File: src/rtl/la_pwr_pkg.sv
// Shared types for the la_pwrseq power-domain sequencer: FSM state encoding
// and the elaboration-time counter width check.
package la_pwr_pkg;

  typedef enum logic [2:0] {
    ST_OFF,
    ST_UP,
    ST_WAIT_PG,
    ST_RST_REL,
    ST_ON,
    ST_ISO,
    ST_DN,
    ST_FAULT
  } state_e;

  // True when a cw-bit counter can hold the largest of the three limits.
  function automatic bit cw_fits(int unsigned cw, int unsigned step,
                                 int unsigned settle, int unsigned timeout);
    longint unsigned lim;
    int unsigned     m;
    m = step;
    if (settle > m)  m = settle;
    if (timeout > m) m = timeout;
    if (cw >= 63) return 1'b1;
    lim = (64'd1 << cw) - 64'd1;
    return (longint'(m) <= lim);
  endfunction

endpackage

File: src/rtl/la_dsync.sv
// Two-flop synchronizer for a single asynchronous level input.
module la_dsync (
  input  logic clk_i,
  input  logic rst_ni,
  input  logic d_i,
  output logic q_o
);

  logic [1:0] sync_q;

  always_ff @(posedge clk_i or negedge rst_ni) begin
    if (!rst_ni) sync_q <= '0;
    else         sync_q <= {sync_q[0], d_i};
  end

  assign q_o = sync_q[1];

endmodule

File: src/rtl/la_pwrseq.sv
// Power-domain sequencer: staged switch enable, power-good settle, reset
// release and isolation removal, reversed on power-down, with req/ack handshake.
module la_pwrseq
  import la_pwr_pkg::*;
#(
  parameter     PROP    = "DEFAULT",
  parameter int N       = 4,
  parameter int STEP    = 8,
  parameter int SETTLE  = 16,
  parameter int TIMEOUT = 255,
  parameter int CW      = 8
) (
  input  logic         clk,
  input  logic         nreset,
  input  logic         req,
  output logic         ack,
  output logic         busy,
  output logic         fault,
  input  logic         pwr_good,
  output logic [N-1:0] sw_en,
  output logic         iso_en,
  output logic         dom_nreset
);

  if (!cw_fits(CW, STEP, SETTLE, TIMEOUT) || (N < 1)) begin : g_bad_cfg
    $error("la_pwrseq(%s): invalid N/CW configuration", PROP);
  end

  localparam logic [CW-1:0] STEP_M1   = CW'(STEP - 1);
  localparam logic [CW-1:0] SETTLE_M1 = CW'(SETTLE - 1);
  localparam logic [CW-1:0] TO_M1     = CW'(TIMEOUT - 1);

  state_e        state_q, state_d;
  logic [N-1:0]  sw_en_q, sw_en_d;
  logic          iso_q, iso_d;
  logic          dnr_q, dnr_d;
  logic          ack_q, ack_d;
  logic          busy_q, busy_d;
  logic          fault_q, fault_d;
  logic [CW-1:0] cnt_q, cnt_d;
  logic [CW-1:0] tcnt_q, tcnt_d;
  logic [CW-1:0] scnt_q, scnt_d;
  logic          pg_s;
  logic          to_fault;

  la_dsync u_pg_sync (
    .clk_i  (clk),
    .rst_ni (nreset),
    .d_i    (pwr_good),
    .q_o    (pg_s)
  );

  always_ff @(posedge clk or negedge nreset) begin
    if (!nreset) begin
      state_q <= ST_OFF;
      sw_en_q <= '0;
      iso_q   <= 1'b1;
      dnr_q   <= 1'b0;
      ack_q   <= 1'b0;
      busy_q  <= 1'b0;
      fault_q <= 1'b0;
      cnt_q   <= '0;
      tcnt_q  <= '0;
      scnt_q  <= '0;
    end else begin
      state_q <= state_d;
      sw_en_q <= sw_en_d;
      iso_q   <= iso_d;
      dnr_q   <= dnr_d;
      ack_q   <= ack_d;
      busy_q  <= busy_d;
      fault_q <= fault_d;
      cnt_q   <= cnt_d;
      tcnt_q  <= tcnt_d;
      scnt_q  <= scnt_d;
    end
  end

  always_comb begin
    state_d  = state_q;
    sw_en_d  = sw_en_q;
    iso_d    = iso_q;
    dnr_d    = dnr_q;
    ack_d    = ack_q;
    busy_d   = busy_q;
    fault_d  = fault_q;
    cnt_d    = cnt_q;
    tcnt_d   = tcnt_q;
    scnt_d   = scnt_q;
    to_fault = 1'b0;

    case (state_q)
      ST_OFF: begin
        if (req) begin
          state_d = ST_UP;
          sw_en_d = N'(1);
          cnt_d   = '0;
          busy_d  = 1'b1;
        end
      end
      ST_UP: begin
        cnt_d = cnt_q + CW'(1);
        if (cnt_q == STEP_M1) begin
          cnt_d = '0;
          // The last stage is held a full STEP before power-good is awaited.
          if (&sw_en_q) begin
            state_d = ST_WAIT_PG;
            tcnt_d  = '0;
            scnt_d  = '0;
          end else begin
            sw_en_d = (sw_en_q << 1) | N'(1);
          end
        end
      end
      ST_WAIT_PG: begin
        tcnt_d = tcnt_q + CW'(1);
        scnt_d = pg_s ? scnt_q + CW'(1) : '0;
        if (pg_s && (scnt_q == SETTLE_M1)) begin
          state_d = ST_RST_REL;
          dnr_d   = 1'b1;
        end else if (tcnt_q == TO_M1) begin
          to_fault = 1'b1;
        end
      end
      ST_RST_REL: begin
        state_d = ST_ON;
        iso_d   = 1'b0;
        ack_d   = 1'b1;
        busy_d  = 1'b0;
      end
      ST_ON: begin
        if (!req) begin
          state_d = ST_ISO;
          iso_d   = 1'b1;
          busy_d  = 1'b1;
        end else if (!pg_s) begin
          to_fault = 1'b1;
        end
      end
      ST_ISO: begin
        state_d = ST_DN;
        dnr_d   = 1'b0;
        cnt_d   = '0;
      end
      ST_DN: begin
        cnt_d = cnt_q + CW'(1);
        if (cnt_q == STEP_M1) begin
          cnt_d   = '0;
          sw_en_d = sw_en_q >> 1;
          if ((sw_en_q >> 1) == '0) begin
            state_d = ST_OFF;
            ack_d   = 1'b0;
            busy_d  = 1'b0;
          end
        end
      end
      ST_FAULT: begin
        if (!req) begin
          state_d = ST_OFF;
          fault_d = 1'b0;
        end
      end
      default: state_d = ST_OFF;
    endcase

    // Fault entry forces every domain control to its safe value in one edge.
    if (to_fault) begin
      state_d = ST_FAULT;
      sw_en_d = '0;
      iso_d   = 1'b1;
      dnr_d   = 1'b0;
      fault_d = 1'b1;
      ack_d   = 1'b0;
      busy_d  = 1'b0;
    end
  end

  assign sw_en      = sw_en_q;
  assign iso_en     = iso_q;
  assign dom_nreset = dnr_q;
  assign ack        = ack_q;
  assign busy       = busy_q;
  assign fault      = fault_q;

endmodule

File: config.mk
export PLATFORM = asap7
export DESIGN_NAME = la_pwrseq
export DESIGN_NICKNAME = d
export VERILOG_FILES = /design/src/rtl/la_pwr_pkg.sv /design/src/rtl/la_dsync.sv /design/src/rtl/la_pwrseq.sv
export SDC_FILE = /design/constraint.sdc
export NUM_CORES = 1
export LEC_CHECK = 0
export ABC_CLOCK_PERIOD_IN_PS = 320
export BUFFER_PORTS_ARGS = -buffer_cell BUFx2_ASAP7_75t_R
export CORE_ASPECT_RATIO = 0.9
export CORE_UTILIZATION = 30
export CORNER = BC
export CTS_BUF_LIST = BUFx4_ASAP7_75t_R BUFx8_ASAP7_75t_R BUFx16f_ASAP7_75t_R
export DETAILED_ROUTE_END_ITERATION = 10
export PLACE_DENSITY = 0.52
export REMOVE_ABC_BUFFERS = 1
export SLEW_MARGIN = 40
export SYNTH_ARGS = -nofsm -noshare
export SYNTH_HDL_FRONTEND = slang
export SYNTH_SLANG_ARGS = --single-unit
File: constraint.sdc
# times in ps, capacitances in fF
create_clock -name clk -period 320 [get_ports clk]
set_input_delay 64 -clock clk [delete_from_list [all_inputs] [get_ports clk]]
set_output_delay 64 -clock clk [all_outputs]
set_load 1 [all_outputs]
==> results of run 1 <==
[cells in the final DEF, fill, tap and decap left out, types with 2 or more instances in the layout]
master,instances
DFFASRHQNx1,38
TIEHIx1,38
INVx1,29
AND3x1,18
OR3x1,18
OAI21x1,14
NAND2x1,12
AO21x1,12
BUFx2,12
AND2x2,10
OR4x1,8
NOR2x1,8
OA211x2,8
AND4x1,7
OA21x2,7
OR2x2,6
AOI21x1,6
BUFx4,6
OR5x1,4
XOR2x2,3
OAI22x1,2
AO32x1,2
BUFx3,2
[kinds of logic after synthesis]
| group | Yosys count | synth area share [%] |
|---|---|---|
| and+or+nand+nor | 96 | 27.90 |
| AOI/OAI and AO/OA | 54 | 19.01 |
| DFF | 38 | 44.83 |
| buffers and inverters | 38 | 6.624 |
| xor gates and xnor gates | 3 | 1.497 |
| other | 1 | 0.1361 |
[per-layer routing]
layer	routed length [um]	share of wire, %
M2	259	46
M3	260	46
M4	32	5.7
M5	13	2.3
M6	0	0
M7	0	0
[power by group through the flow]
stage / Sequential (mW) / Combinational (mW) / Clock [mW]
2_1_floorplan: 0.299 / 0.366 / 0
3_3_place_gp: 0.308 / 0.437 / 0
3_5_place_dp: 0.308 / 0.435 / 0
4_1_cts: 0.304 / 0.437 / 0.123
5_1_grt: 0.309 / 0.457 / 0.128
6_report: 0.304 / 0.435 / 0.120
[layout make-up]
cell class	instances	share of cell area, %
multi-input cells	153	42.17
flip-flops and latches	38	39.05
well taps	72	5.692
tie cells	38	4.506
inverters	29	3.439
repair buffers	14	2.846
clock buffers	7	2.134
clock inverters	1	0.1581
[final timing paths]
path / from / endpoint
worst max register to register: state_q[1]$_DFFE_PN0P_ / scnt_q[2]$_DFFE_PN0P_
worst min-delay path: pwr_good / u_pg_sync.sync_q[0]$_DFF_PN0_
min in group asynchronous: nreset / scnt_q[4]$_DFFE_PN0P_
worst max-delay path: state_q[1]$_DFFE_PN0P_ / scnt_q[2]$_DFFE_PN0P_
max in group asynchronous: nreset / iso_en$_DFFE_PN1P_
worst min register to register: u_pg_sync.sync_q[0]$_DFF_PN0_ / u_pg_sync.sync_q[1]$_DFF_PN0_
[stage by stage]
step	area (um2)	hold slack [ps]	util, %
3_5_place_dp	36.04	31.29	34.16
5_1_grt	36.89	17.31	34.96
4_1_cts	36.89	19.29	34.96
3_3_place_gp	36.04	31.08	34.16
2_1_floorplan	32.89	30.83	-
6_report	36.89	19.81	34.96
[worst max-delay path, stage by stage (launching register included)]
cell	delay, ps
DFFASRHQNx1	74
NAND2x1	21
OR2x2	32
OR5x1	52
AND2x4	26
OR3x1	25
OA211x2	27
[registers in the layout, indices dropped and copies added, names as in the netlist]
name and count:
scnt_q 8, ack 1, state_q 3, sw_en 4, busy 1, tcnt_q 8
iso_en 1, dom_nreset 1, cnt_q 8, fault 1, u_pg_sync.sync_q 2
==> key figures, run 1 <==
Setup path
  – CP arrival: 305 ps
  – CP Class: reg2reg
  – Setup crit end kind: register
  – Maximum fanout along the worst path: 12
  – R2R depth: 6
  – Crit path launch type: register
  – Critical Path RT: 360 ps
  – Flop2flop setup slack: approximately 55 ps

GRT
  – Largest net degree at the start of global routing: 39
  – Vias in the first global route: 2,016
  – GR Util M3: 8.849%
  – First-pass GRT wire length: roughly 950 um
  – M4 usage: about 1.4%
  – Overall Global Routing Usage: 4.768%
  – GR peak layer: M2
  – Grt M2 use: 11.90%
  – Total grt overflow: 0

Clocking
  – TritonCTS Sinks: 38
  – CTS tree: built
  – Root Buffer: BUFx4
  – Total CTS buffers: 5
  – Hold buffers post-CTS: 0
  – Post-CTS sizing: 0
  – Clk Latency, worst-skew pair: ~42 ps
  – CTS clock-pin slew for the worst setup and hold paths: 18 ps
  – Postcts setup bufs: 0
  – Maximum buffer depth of the clock tree: 2
  – H-tree lvl count: 2

Timing
  – Final WS setup: 55.19 ps
  – Fin Setup TNS: 0 ps
  – Min Tclk post-route: 264.8 ps
  – Fmax: 3.776 GHz
  – Fin. Hold Viols: 0
  – Final setup violation count: 0
  – Slew margin rel.: 59.55%
  – Pins Over Slew Limit: 0
  – Worst-Margin Slew: 129.4 ps
  – Clock skew: 2.832 ps
  – Unrepaired setup endpoints after global routing: no
  – Fin crit share: 82.75%

Yosys
  – Commonest cells in the synthesized netlist: DFFASRHQNx1, INVx1, AND3x1, OR3x1, OAI21x1
  – Leading cell type by number of instances after synthesis: DFFASRHQNx1
  – Post-synthesis sequential element count: 38
  – Post-synthesis instance area: 32.13 um2
  – Leading area contributor after synthesis: DFFASRHQNx1
  – Post-synth ARST share: 100.0%
  – Synth warn: 1
  – Seq/Total Area, Yosys: 44.83%
  – Post-synthesis cell count: 230
  – Synthesized area per cell: 0.1397 um2
  – Primary FF master, synth: DFFASRHQNx1
  – Top cells by area, synth: DFFASRHQNx1, OAI21x1, AND3x1
  – Synth top area share: 44.83%
  – Synth cell types: 31

Drt
  – Detail Route Antenna Nets: 0
  – Vias per cell: 6.213
  – # DRC: 0
  – Via Count: about 2,200
  – Drt total wl: ~570 um
  – Initial DRC Count: 59
  – Drt pass-1 iters: 4
  – Routed wire per std cell: 1.608 um

Floorplan
  – Initial Utilization: approximately 30%
  – Die height: 11.82 um
  – I/O pin count: 13
  – Core Area: 105.5 um2
  – Row count: 36
  – Die ar.: about 150 um2
  – Die Wd: 12.91 um

Final layout
  – Area Growth Syn to Fin: 14.79%
  – Fillers: between 500 and 600
  – Final nets: between 200 and 300
  – FF+latch area: 14.41 um2
  – Area of the multi-input gates: roughly 16 um2
  – Layout Cells excl Fill: 352
  – # diodes: 0
  – Share of layout cells above drive strength 1: between 20 and 25%

Power
  – Sw power: 0.3620 mW
  – Peak VDD IR: 0.008087 V
  – Overall power: 0.8587 mW
  – Leak: 16.90 nW
  – Clk network pwr share: 13.9%
  – Combinational power share: 50.7%
  – PD cells: 23,280 mW/mm2
  – Net switching share of the total power: 42.16%
  – Sequential share of power: a little over a third
  – Int Power: 0.4967 mW

Outcome
  – Status: completed

Min path
  – HP Class: in2reg
  – Hold depth: 1

Place
  – Dpl ws: between 50 and 60 ps
  – Routability cong.: 0.5088
  – Port bufs: 12
  – Post-DP HPWL: 406.9 um
  – Post-Place Cells: 344

Run
  – Max_cap viols: 0
No activity file was read; power rests on OpenSTA's default activity.
==> run 2, diff against run 1 <==
--- a/config.mk
+++ b/config.mk
@@ -5,14 +5,15 @@
 export SDC_FILE = /design/constraint.sdc
 export NUM_CORES = 1
 export LEC_CHECK = 0
-export ABC_CLOCK_PERIOD_IN_PS = 320
+export ABC_AREA = 1
+export ABC_CLOCK_PERIOD_IN_PS = 240
 export BUFFER_PORTS_ARGS = -buffer_cell BUFx2_ASAP7_75t_R
 export CORE_ASPECT_RATIO = 0.9
 export CORE_UTILIZATION = 30
 export CORNER = BC
 export CTS_BUF_LIST = BUFx4_ASAP7_75t_R BUFx8_ASAP7_75t_R BUFx16f_ASAP7_75t_R
 export DETAILED_ROUTE_END_ITERATION = 10
-export PLACE_DENSITY = 0.52
+export PLACE_DENSITY = 0.54
 export REMOVE_ABC_BUFFERS = 1
 export SLEW_MARGIN = 40
 export SYNTH_ARGS = -nofsm -noshare
==> constraint.sdc (replaced) <==
# times in ps, capacitances in fF
create_clock -name clk -period 240 [get_ports clk]
set_input_delay 48 -clock clk [delete_from_list [all_inputs] [get_ports clk]]
set_output_delay 48 -clock clk [all_outputs]
set_load 1 [all_outputs]
==> run 2 against run 1 <==
Compared with the run above: setup slack worse by 47 ps; critical endpoint is now cnt_q[6]$_DFFE_PN0P_; final area is 12% higher; global-route usage hardly changed.
==> key figures, run 2 <==
Run
  – Max_cap viols: 0 (unchanged)

Final layout
  – # diodes: 0 (unchanged)
  – Most frequent cells in the layout: INVx1, DFFASRHQNx1, TIEHIx1 (was DFFASRHQNx1, TIEHIx1, INVx1)
  – Area of the multi-input gates: 17.96 um2 (was 15.56 um2)
  – Largest regs: cnt_q (8), scnt_q (8), tcnt_q (8) (unchanged)
  – Share of layout cells above drive strength 1: 24.76% (was 21.43%)
  – Fillers: 565 (was 530)
  – Layout Cells excl Fill: 393 (was 352)
  – FF+latch area: 14.41 um2 (unchanged)
  – Area Growth Syn to Fin: 17.36% (was 14.79%)
  – Finished Core Util: 36.37% (was 34.96%)
  – Final nets: 323 (was 283)
  – Most common cell after layout, fill and taps aside: INVx1

Clocking
  – H-tree lvl count: 2 (unchanged)
  – CTS tree: built (unchanged)
  – Root Buffer: BUFx4 (unchanged)
  – Maximum buffer depth of the clock tree: 2 (unchanged)
  – Post-CTS sizing: 0 (unchanged)
  – Total CTS buffers: 5 (unchanged)
  – CTS clock-pin slew for the worst setup and hold paths: 17 ps (was 18 ps)
  – Clk Latency, worst-skew pair: 42 ps (about the same)
  – TritonCTS Sinks: 38 (unchanged)

Timing
  – Fmax: 4.305 GHz (was 3.776 GHz)
  – Fin. Hold Viols: 0 (unchanged)
  – Fin Setup TNS: 0 ps (unchanged)
  – WHS: 3.504 ps (was 19.81 ps)
  – Worst-Margin Slew: 119.9 ps (was 129.4 ps)
  – Min Tclk post-route: 232.3 ps (was 264.8 ps)
  – Unrepaired setup endpoints after global routing: no (unchanged)
  – Final WS setup: 7.719 ps (was 55.19 ps)
  – Pins Over Slew Limit: 0 (unchanged)
  – Clock skew: 2.749 ps (was 2.832 ps)
  – Slew margin rel.: 62.53% (was 59.55%)
  – Fin crit share: 96.78% (was 82.75%)
  – Final setup violation count: 0 (unchanged)

Place
  – Dpl ws: 6.136 ps (was 57.98 ps)
  – Routability cong.: 0.5251 (was 0.5088)
  – Port bufs: 12 (unchanged)
  – Post-DP HPWL: 461.3 um (was 406.9 um)
  – Post-Place Cells: 385 (was 344)

Min path
  – Hold worst-path end: u_pg_sync.sync_q[0]$_DFF_PN0_ (unchanged)
  – Hold depth: 1 (unchanged)
  – HP Start: pwr_good (unchanged)
  – HP Class: in2reg (unchanged)

Drt
  – # DRC: 0 (unchanged)
  – Drt pass-1 iters: 3 (was 4)
  – Initial DRC Count: 54 (was 59)
  – Detail Route Antenna Nets: 0 (unchanged)
  – Via Count: 2,225 (was 2,187)
  – Routed wire per std cell: 1.496 um (was 1.608 um)
  – Vias per cell: 5.662 (was 6.213)
  – Drt total wl: 588 um (was 566 um)

Floorplan
  – Die ar.: 164.4 um2 (was 152.6 um2)
  – Die Wd: 13.40 um (was 12.91 um)
  – Initial Utilization: 30.99% (was 30.46%)
  – I/O pin count: 13 (unchanged)
  – Die height: 12.26 um (was 11.82 um)
  – Core Area: 113.3 um2 (was 105.5 um2)
  – Row count: 37 (was 36)

Setup path
  – Flop2flop setup slack: 8 ps (was 55 ps)
  – CP max stage cell: DFFASRHQNx1 (unchanged)
  – Critical Path RT: 269 ps (was 360 ps)
  – R2R Path End: cnt_q[6]$_DFFE_PN0P_ (was scnt_q[2]$_DFFE_PN0P_)
  – Most used cell, CP: NOR2x1
  – CP arrival: 261 ps (was 305 ps)
  – Crit-path cells: BUFx6f, INVx3, AND3x1, NOR2x1, NOR2x1, NOR2x1, INVx2, AND3x1, NAND2x1, AND2x2, NOR2x1 (was NAND2x1, OR2x2, OR5x1, AND2x4, OR3x1, OA211x2)
  – R2R Path Start: state_q[2]$_DFFE_PN0P_ (was state_q[1]$_DFFE_PN0P_)
  – CP peak stage delay: 43 ps (was 74 ps)
  – Crit path launch type: register (unchanged)
  – Maximum fanout along the worst path: 8 (was 12)
  – R2R depth: 11 (was 6)
  – Setup crit end kind: register (unchanged)
  – CP Class: reg2reg (unchanged)

Yosys
  – Primary FF master, synth: DFFASRHQNx1 (unchanged)
  – Synth warn: 1 (unchanged)
  – Post-synthesis cell count: 254 (was 230)
  – Post-synthesis sequential element count: 38 (unchanged)
  – Post-synthesis instance area: 35.11 um2 (was 32.13 um2)
  – Synth top area share: 41.03% (was 44.83%)
  – Top cells by area, synth: DFFASRHQNx1, NOR2x1, INVx1 (was DFFASRHQNx1, OAI21x1, AND3x1)
  – Seq/Total Area, Yosys: 41.03% (was 44.83%)
  – Post-synth ARST share: 100.0% (unchanged)
  – Synthesized area per cell: 0.1382 um2 (was 0.1397 um2)
  – Leading cell type by number of instances after synthesis: INVx1 (was DFFASRHQNx1)
  – Synth cell types: 33 (was 31)
  – Commonest cells in the synthesized netlist: INVx1, DFFASRHQNx1, NOR2x1 (was DFFASRHQNx1, INVx1, AND3x1, OR3x1, OAI21x1)
  – Leading area contributor after synthesis: DFFASRHQNx1 (unchanged)

Power
  – Peak VDD IR: 0.005057 V (was 0.008087 V)
  – Leak: 20.45 nW (was 16.90 nW)
  – PD cells: 30,180 mW/mm2 (was 23,280 mW/mm2)

GRT
  – Overall Global Routing Usage: 4.725% (was 4.768%)
  – Vias in the first global route: 2,123 (was 2,016)
  – Largest net degree at the start of global routing: 34 (was 39)
  – Total grt overflow: 0 (unchanged)
  – First-pass GRT wire length: 1.004 mm (was 947 um)

Outcome
  – Status: completed (unchanged)
run 2: logic make-up after synthesis:
logic type,count (synthesis),share of synthesized area [%]
DFF,38,41.03
AOI/OAI and AO/OA,60,18.52
and+or+nand+nor,100,30.36
xor gates and xnor gates,5,2.284
buffers and inverters,50,7.683
other,1,0.1246
run 2: final cells by class:
| type | count | area share, % |
|---|---|---|
| Inverter | 47 | 5.556 |
| Tap cell | 74 | 5.237 |
| Clock buffer | 5 | 1.238 |
| Tie cell | 38 | 4.034 |
| Clock inverter | 2 | 0.2831 |
| Sequential cell | 38 | 34.96 |
| Multi-Input combinational cell | 165 | 43.60 |
| Timing Repair Buffer | 24 | 5.096 |
run 2: repair_timing:
item	in CTS	in global routing
hold buffers	0	0
setup buffers	0	1
endpoints found under the setup margin	0	2
run 2: worst max path at each step:
stage | to | slack (ps) | startpoint | cells after the start
after floorplan | state_q[2]$_DFFE_PN0P_ | 2 | state_q[1]$_DFFE_PN0P_ | 9
after global placement | cnt_q[5]$_DFFE_PN0P_ | 10 | state_q[0]$_DFFE_PN0P_ | 10
after detailed placement | cnt_q[6]$_DFFE_PN0P_ | 6 | state_q[0]$_DFFE_PN0P_ | 10
after CTS | cnt_q[6]$_DFFE_PN0P_ | 3 | state_q[0]$_DFFE_PN0P_ | 10
after global routing | cnt_q[6]$_DFFE_PN0P_ | 0.5 | state_q[2]$_DFFE_PN0P_ | 11
final | cnt_q[6]$_DFFE_PN0P_ | 8 | state_q[2]$_DFFE_PN0P_ | 11
run 2: critical path, delay by kind of cell (launching register included):
kind / cells / cell delay [ps]
buffers and inverters: 3 / 44
flip-flops: 1 / 43
AND/OR/NAND/NOR: 8 / 128
run 2: through the flow:
stage / area, um2 / total power [mW]
2_1_floorplan: 36.32 / 0.9793
3_3_place_gp: 40.43 / 1.116
3_5_place_dp: 40.43 / 1.119
4_1_cts: 41.06 / 1.252
5_1_grt: 41.20 / 1.304
6_report: 41.20 / 1.243
run 2: per-layer routing:
metal	track usage, %	part of all wire (%)	vias to the layer above	routed length, um
M6	0	0	0	0
M2	12.12	47	1243	278
M1	-	-	911	-
M3	8.484	45	60	264
M7	0	0	-	0
M4	1.293	5.4	11	32
M5	1.331	2.2	0	13
run 2: power by group:
part	switching (mW)	internal (mW)	leakage, nW
Combinational	0.450	0.305	15.9
Sequential	0.0599	0.298	4.14
Clock	0.0777	0.0528	0.446
==> run 3, diff against run 2 <==
--- a/config.mk
+++ b/config.mk
@@ -18,4 +18,6 @@
 export SLEW_MARGIN = 40
 export SYNTH_ARGS = -nofsm -noshare
 export SYNTH_HDL_FRONTEND = slang
+export SYNTH_HIERARCHICAL = 1
+export SYNTH_MINIMUM_KEEP_SIZE = 0
 export SYNTH_SLANG_ARGS = --single-unit
==> run 3 against run 2 <==
Compared with the run above: non-clock buffer count up 10; final area up 9.7%; critical endpoint is now state_q[1]$_DFFE_PN0P_; synthesized cell count up 11%.
==> key figures, run 3 <==
Setup path
  – CP max stage cell: DFFASRHQNx1 (unchanged)
  – Crit path launch type: register (unchanged)
  – Critical Path RT: 270 ps (was 269 ps)
  – CP arrival: 258 ps (was 261 ps)
  – CP peak stage delay: 49 ps (was 43 ps)
  – Most used cell, CP: AOI21x1 (was NOR2x1)
  – Setup crit end kind: register (unchanged)
  – Maximum fanout along the worst path: 7 (was 8)
  – Flop2flop setup slack: 12 ps (was 8 ps)
  – Crit-path cells: BUFx6f, AND2x4, NAND2x2, NOR2x2, AOI21x1, AOI21x1, NAND2x1, NOR3x1, NOR2x1 (was BUFx6f, INVx3, AND3x1, NOR2x1, NOR2x1, NOR2x1, INVx2, AND3x1, NAND2x1, AND2x2, NOR2x1)
  – CP Class: reg2reg (unchanged)

Final layout
  – Most common cell after layout, fill and taps aside: INVx1 (unchanged)
  – Largest regs: cnt_q (8), scnt_q (8), tcnt_q (8) (unchanged)
  – Final nets: 358 (was 323)
  – Share of layout cells above drive strength 1: 22.66% (was 24.76%)
  – Most frequent cells in the layout: INVx1, NOR2x1, DFFASRHQNx1, TIEHIx1, NAND2x1 (was INVx1, DFFASRHQNx1, TIEHIx1)
  – Area Growth Syn to Fin: 17.70% (was 17.36%)
  – # diodes: 0 (unchanged)
  – Design area: 45.18 um2 (was 41.20 um2)
  – Fillers: 621 (was 565)
  – Finished Core Util: 36.12% (was 36.37%)

Yosys
  – Primary FF master, synth: DFFASRHQNx1 (unchanged)
  – Post-synthesis instance area: 38.39 um2 (was 35.11 um2)
  – Leading cell type by number of instances after synthesis: INVx1 (unchanged)
  – Synth warn: 33 (was 1)
  – Post-synthesis sequential element count: 38 (unchanged)
  – Top cells by area, synth: DFFASRHQNx1, NOR2x1, NAND2x1 (was DFFASRHQNx1, NOR2x1, INVx1)
  – Synthesized area per cell: 0.1357 um2 (was 0.1382 um2)
  – Commonest cells in the synthesized netlist: INVx1, DFFASRHQNx1, NOR2x1 (unchanged)
  – Synth top area share: 37.52% (was 41.03%)
  – Post-synthesis cell count: 283 (was 254)
  – Synth cell types: 31 (was 33)
  – Post-synth ARST share: 100.0% (unchanged)
  – Leading area contributor after synthesis: DFFASRHQNx1 (unchanged)
  – Seq/Total Area, Yosys: 37.52% (was 41.03%)

Power
  – PD cells: 30,280 mW/mm2 (was 30,180 mW/mm2)
  – Leak: 22.54 nW (was 20.45 nW)
  – Peak VDD IR: 0.006609 V (was 0.005057 V)

Clocking
  – Clk Latency, worst-skew pair: 42 ps (about the same)
  – Root Buffer: BUFx4 (unchanged)
  – CTS tree: built (unchanged)
  – H-tree lvl count: 2 (unchanged)
  – CTS clock-pin slew for the worst setup and hold paths: 17 ps (about the same)
  – Maximum buffer depth of the clock tree: 2 (unchanged)
  – TritonCTS Sinks: 38 (unchanged)
  – Total CTS buffers: 5 (unchanged)
  – Hold buffers post-CTS: 0 (unchanged)

Drt
  – Vias per cell: 5.689 (was 5.662)
  – Wl on M2: 301 um (was 278 um)
  – M4 routed WL: 27 um (was 32 um)
  – WL M3: 297 um (was 264 um)
  – Routed wire per std cell: 1.483 um (was 1.496 um)
  – Drt total wl: 639 um (was 588 um)
  – Detail Route Antenna Nets: 0 (unchanged)
  – Initial DRC Count: 29 (was 54)
  – # DRC: 0 (unchanged)
  – Via Count: 2,452 (was 2,225)
  – Top layer used by detailed routing: M5 (unchanged)
  – Drt pass-1 iters: 2 (was 3)

Floorplan
  – Die ar.: 177.3 um2 (was 164.4 um2)
  – Die height: 12.73 um (was 12.26 um)
  – Row count: 39 (was 37)
  – Initial Utilization: 30.69% (was 30.99%)
  – Core Area: 125.1 um2 (was 113.3 um2)
  – Die Wd: 13.92 um (was 13.40 um)
  – I/O pin count: 13 (unchanged)

GRT
  – Total grt overflow: 0 (unchanged)
  – Largest net degree at the start of global routing: 30 (was 34)
  – First-pass GRT wire length: 1.085 mm (was 1.004 mm)
  – Overall Global Routing Usage: 4.661% (was 4.725%)
  – Vias in the first global route: 2,323 (was 2,123)

Timing
  – Fmax: 4.377 GHz (was 4.305 GHz)
  – Fin. Hold Viols: 0 (unchanged)
  – Min Tclk post-route: 228.5 ps (was 232.3 ps)
  – Worst-Margin Slew: 103.6 ps (was 119.9 ps)
  – Final setup violation count: 0 (unchanged)
  – Pins Over Slew Limit: 0 (unchanged)
  – Slew margin rel.: 67.62% (was 62.53%)
  – Fin crit share: 95.19% (was 96.78%)
  – Clock skew: 2.891 ps (was 2.749 ps)
  – Unrepaired setup endpoints after global routing: no (unchanged)

Outcome
  – Status: completed (unchanged)

Place
  – Post-DP HPWL: 501.3 um (was 461.3 um)
  – Port bufs: 12 (unchanged)
  – Post-DP Area: 44.03 um2 (was 40.43 um2)
  – Routability cong.: 0.5152 (was 0.5251)

Min path
  – HP Class: in2reg (unchanged)

Run
  – Max_cap viols: 0 (unchanged)
## run 3: final timing paths
kind,startpoint,endpoint,cells after the start
setup / recovery,state_q[0]$_DFFE_PN0P_,state_q[1]$_DFFE_PN0P_,9
hold / removal,pwr_good,u_pg_sync/sync_q[0]$_DFF_PN0_,1
setup reg to reg,state_q[0]$_DFFE_PN0P_,state_q[1]$_DFFE_PN0P_,9
hold reg to reg,u_pg_sync/sync_q[0]$_DFF_PN0_,u_pg_sync/sync_q[1]$_DFF_PN0_,1
max in group asynchronous,nreset,tcnt_q[0]$_DFFE_PN0P_,2
min in group asynchronous,nreset,sw_en[1]$_DFFE_PN0P_,1
## run 3: critical path: cells and delay by family, from the launching register on
kind,cells,cell delay [ps]
AOI/OAI and AO/OA,2,53
buffers and inverters,1,20
DFF,1,49
and+or+nand+nor,6,92
## run 3: final cells by class
class / count / area (um2) / share of cell area [%]
tap: 78 / 2.274 / 5.034
multi-input combinational: 186 / 20.81 / 46.05
clock buffer: 6 / 0.6853 / 1.517
tie: 38 / 1.662 / 3.679
timing repair buffer: 34 / 2.916 / 6.454
inverter: 51 / 2.435 / 5.389
sequential: 38 / 14.41 / 31.88
## run 3: routing by layer
metal | up-vias | global-route usage (%)
M7 | - | 0
M6 | 0 | 0
M4 | 9 | 1.097
M3 | 55 | 8.760
M1 | 1002 | -
M5 | 0 | 1.359
M2 | 1386 | 11.60
## run 3: logic make-up after synthesis
kind of cell,after synthesis,share of synthesized area (%)
other cells,2,0.2279
simple gates,116,31.67
buf+inv,57,8.052
xor+xnor,14,5.849
flops,38,37.52
compound gates,56,16.67
## run 3: report_power, final
| part | internal, mW | leakage, nW | switching, mW |
|---|---|---|---|
| clock | 0.0688 | 0.533 | 0.0760 |
| combinational | 0.361 | 17.9 | 0.524 |
| sequential | 0.288 | 4.09 | 0.0503 |
## run 3: metrics by stage
step | instances | hold slack, ps | TNS [ps] | setup slack [ps] | total power [mW]
floorplan | 313 | 22.21 | -27.59 | -6.658 | 1.020
global placement | 421 | 34.37 | 0 | 6.996 | 1.201
detailed placement | 421 | 35.07 | 0 | 5.018 | 1.205
CTS | 427 | 3.370 | 0 | 2.795 | 1.351
global route | 431 | 2.462 | 0 | 4.442 | 1.429
finish | 431 | 3.669 | 0 | 11.55 | 1.368
## run 3: timing repair
item                                    in CTS  in global routing
setup buffers                                0                  4
hold endpoints to repair                     0                  0
gates resized for setup                      0                  0
endpoints found under the setup margin       0                 14
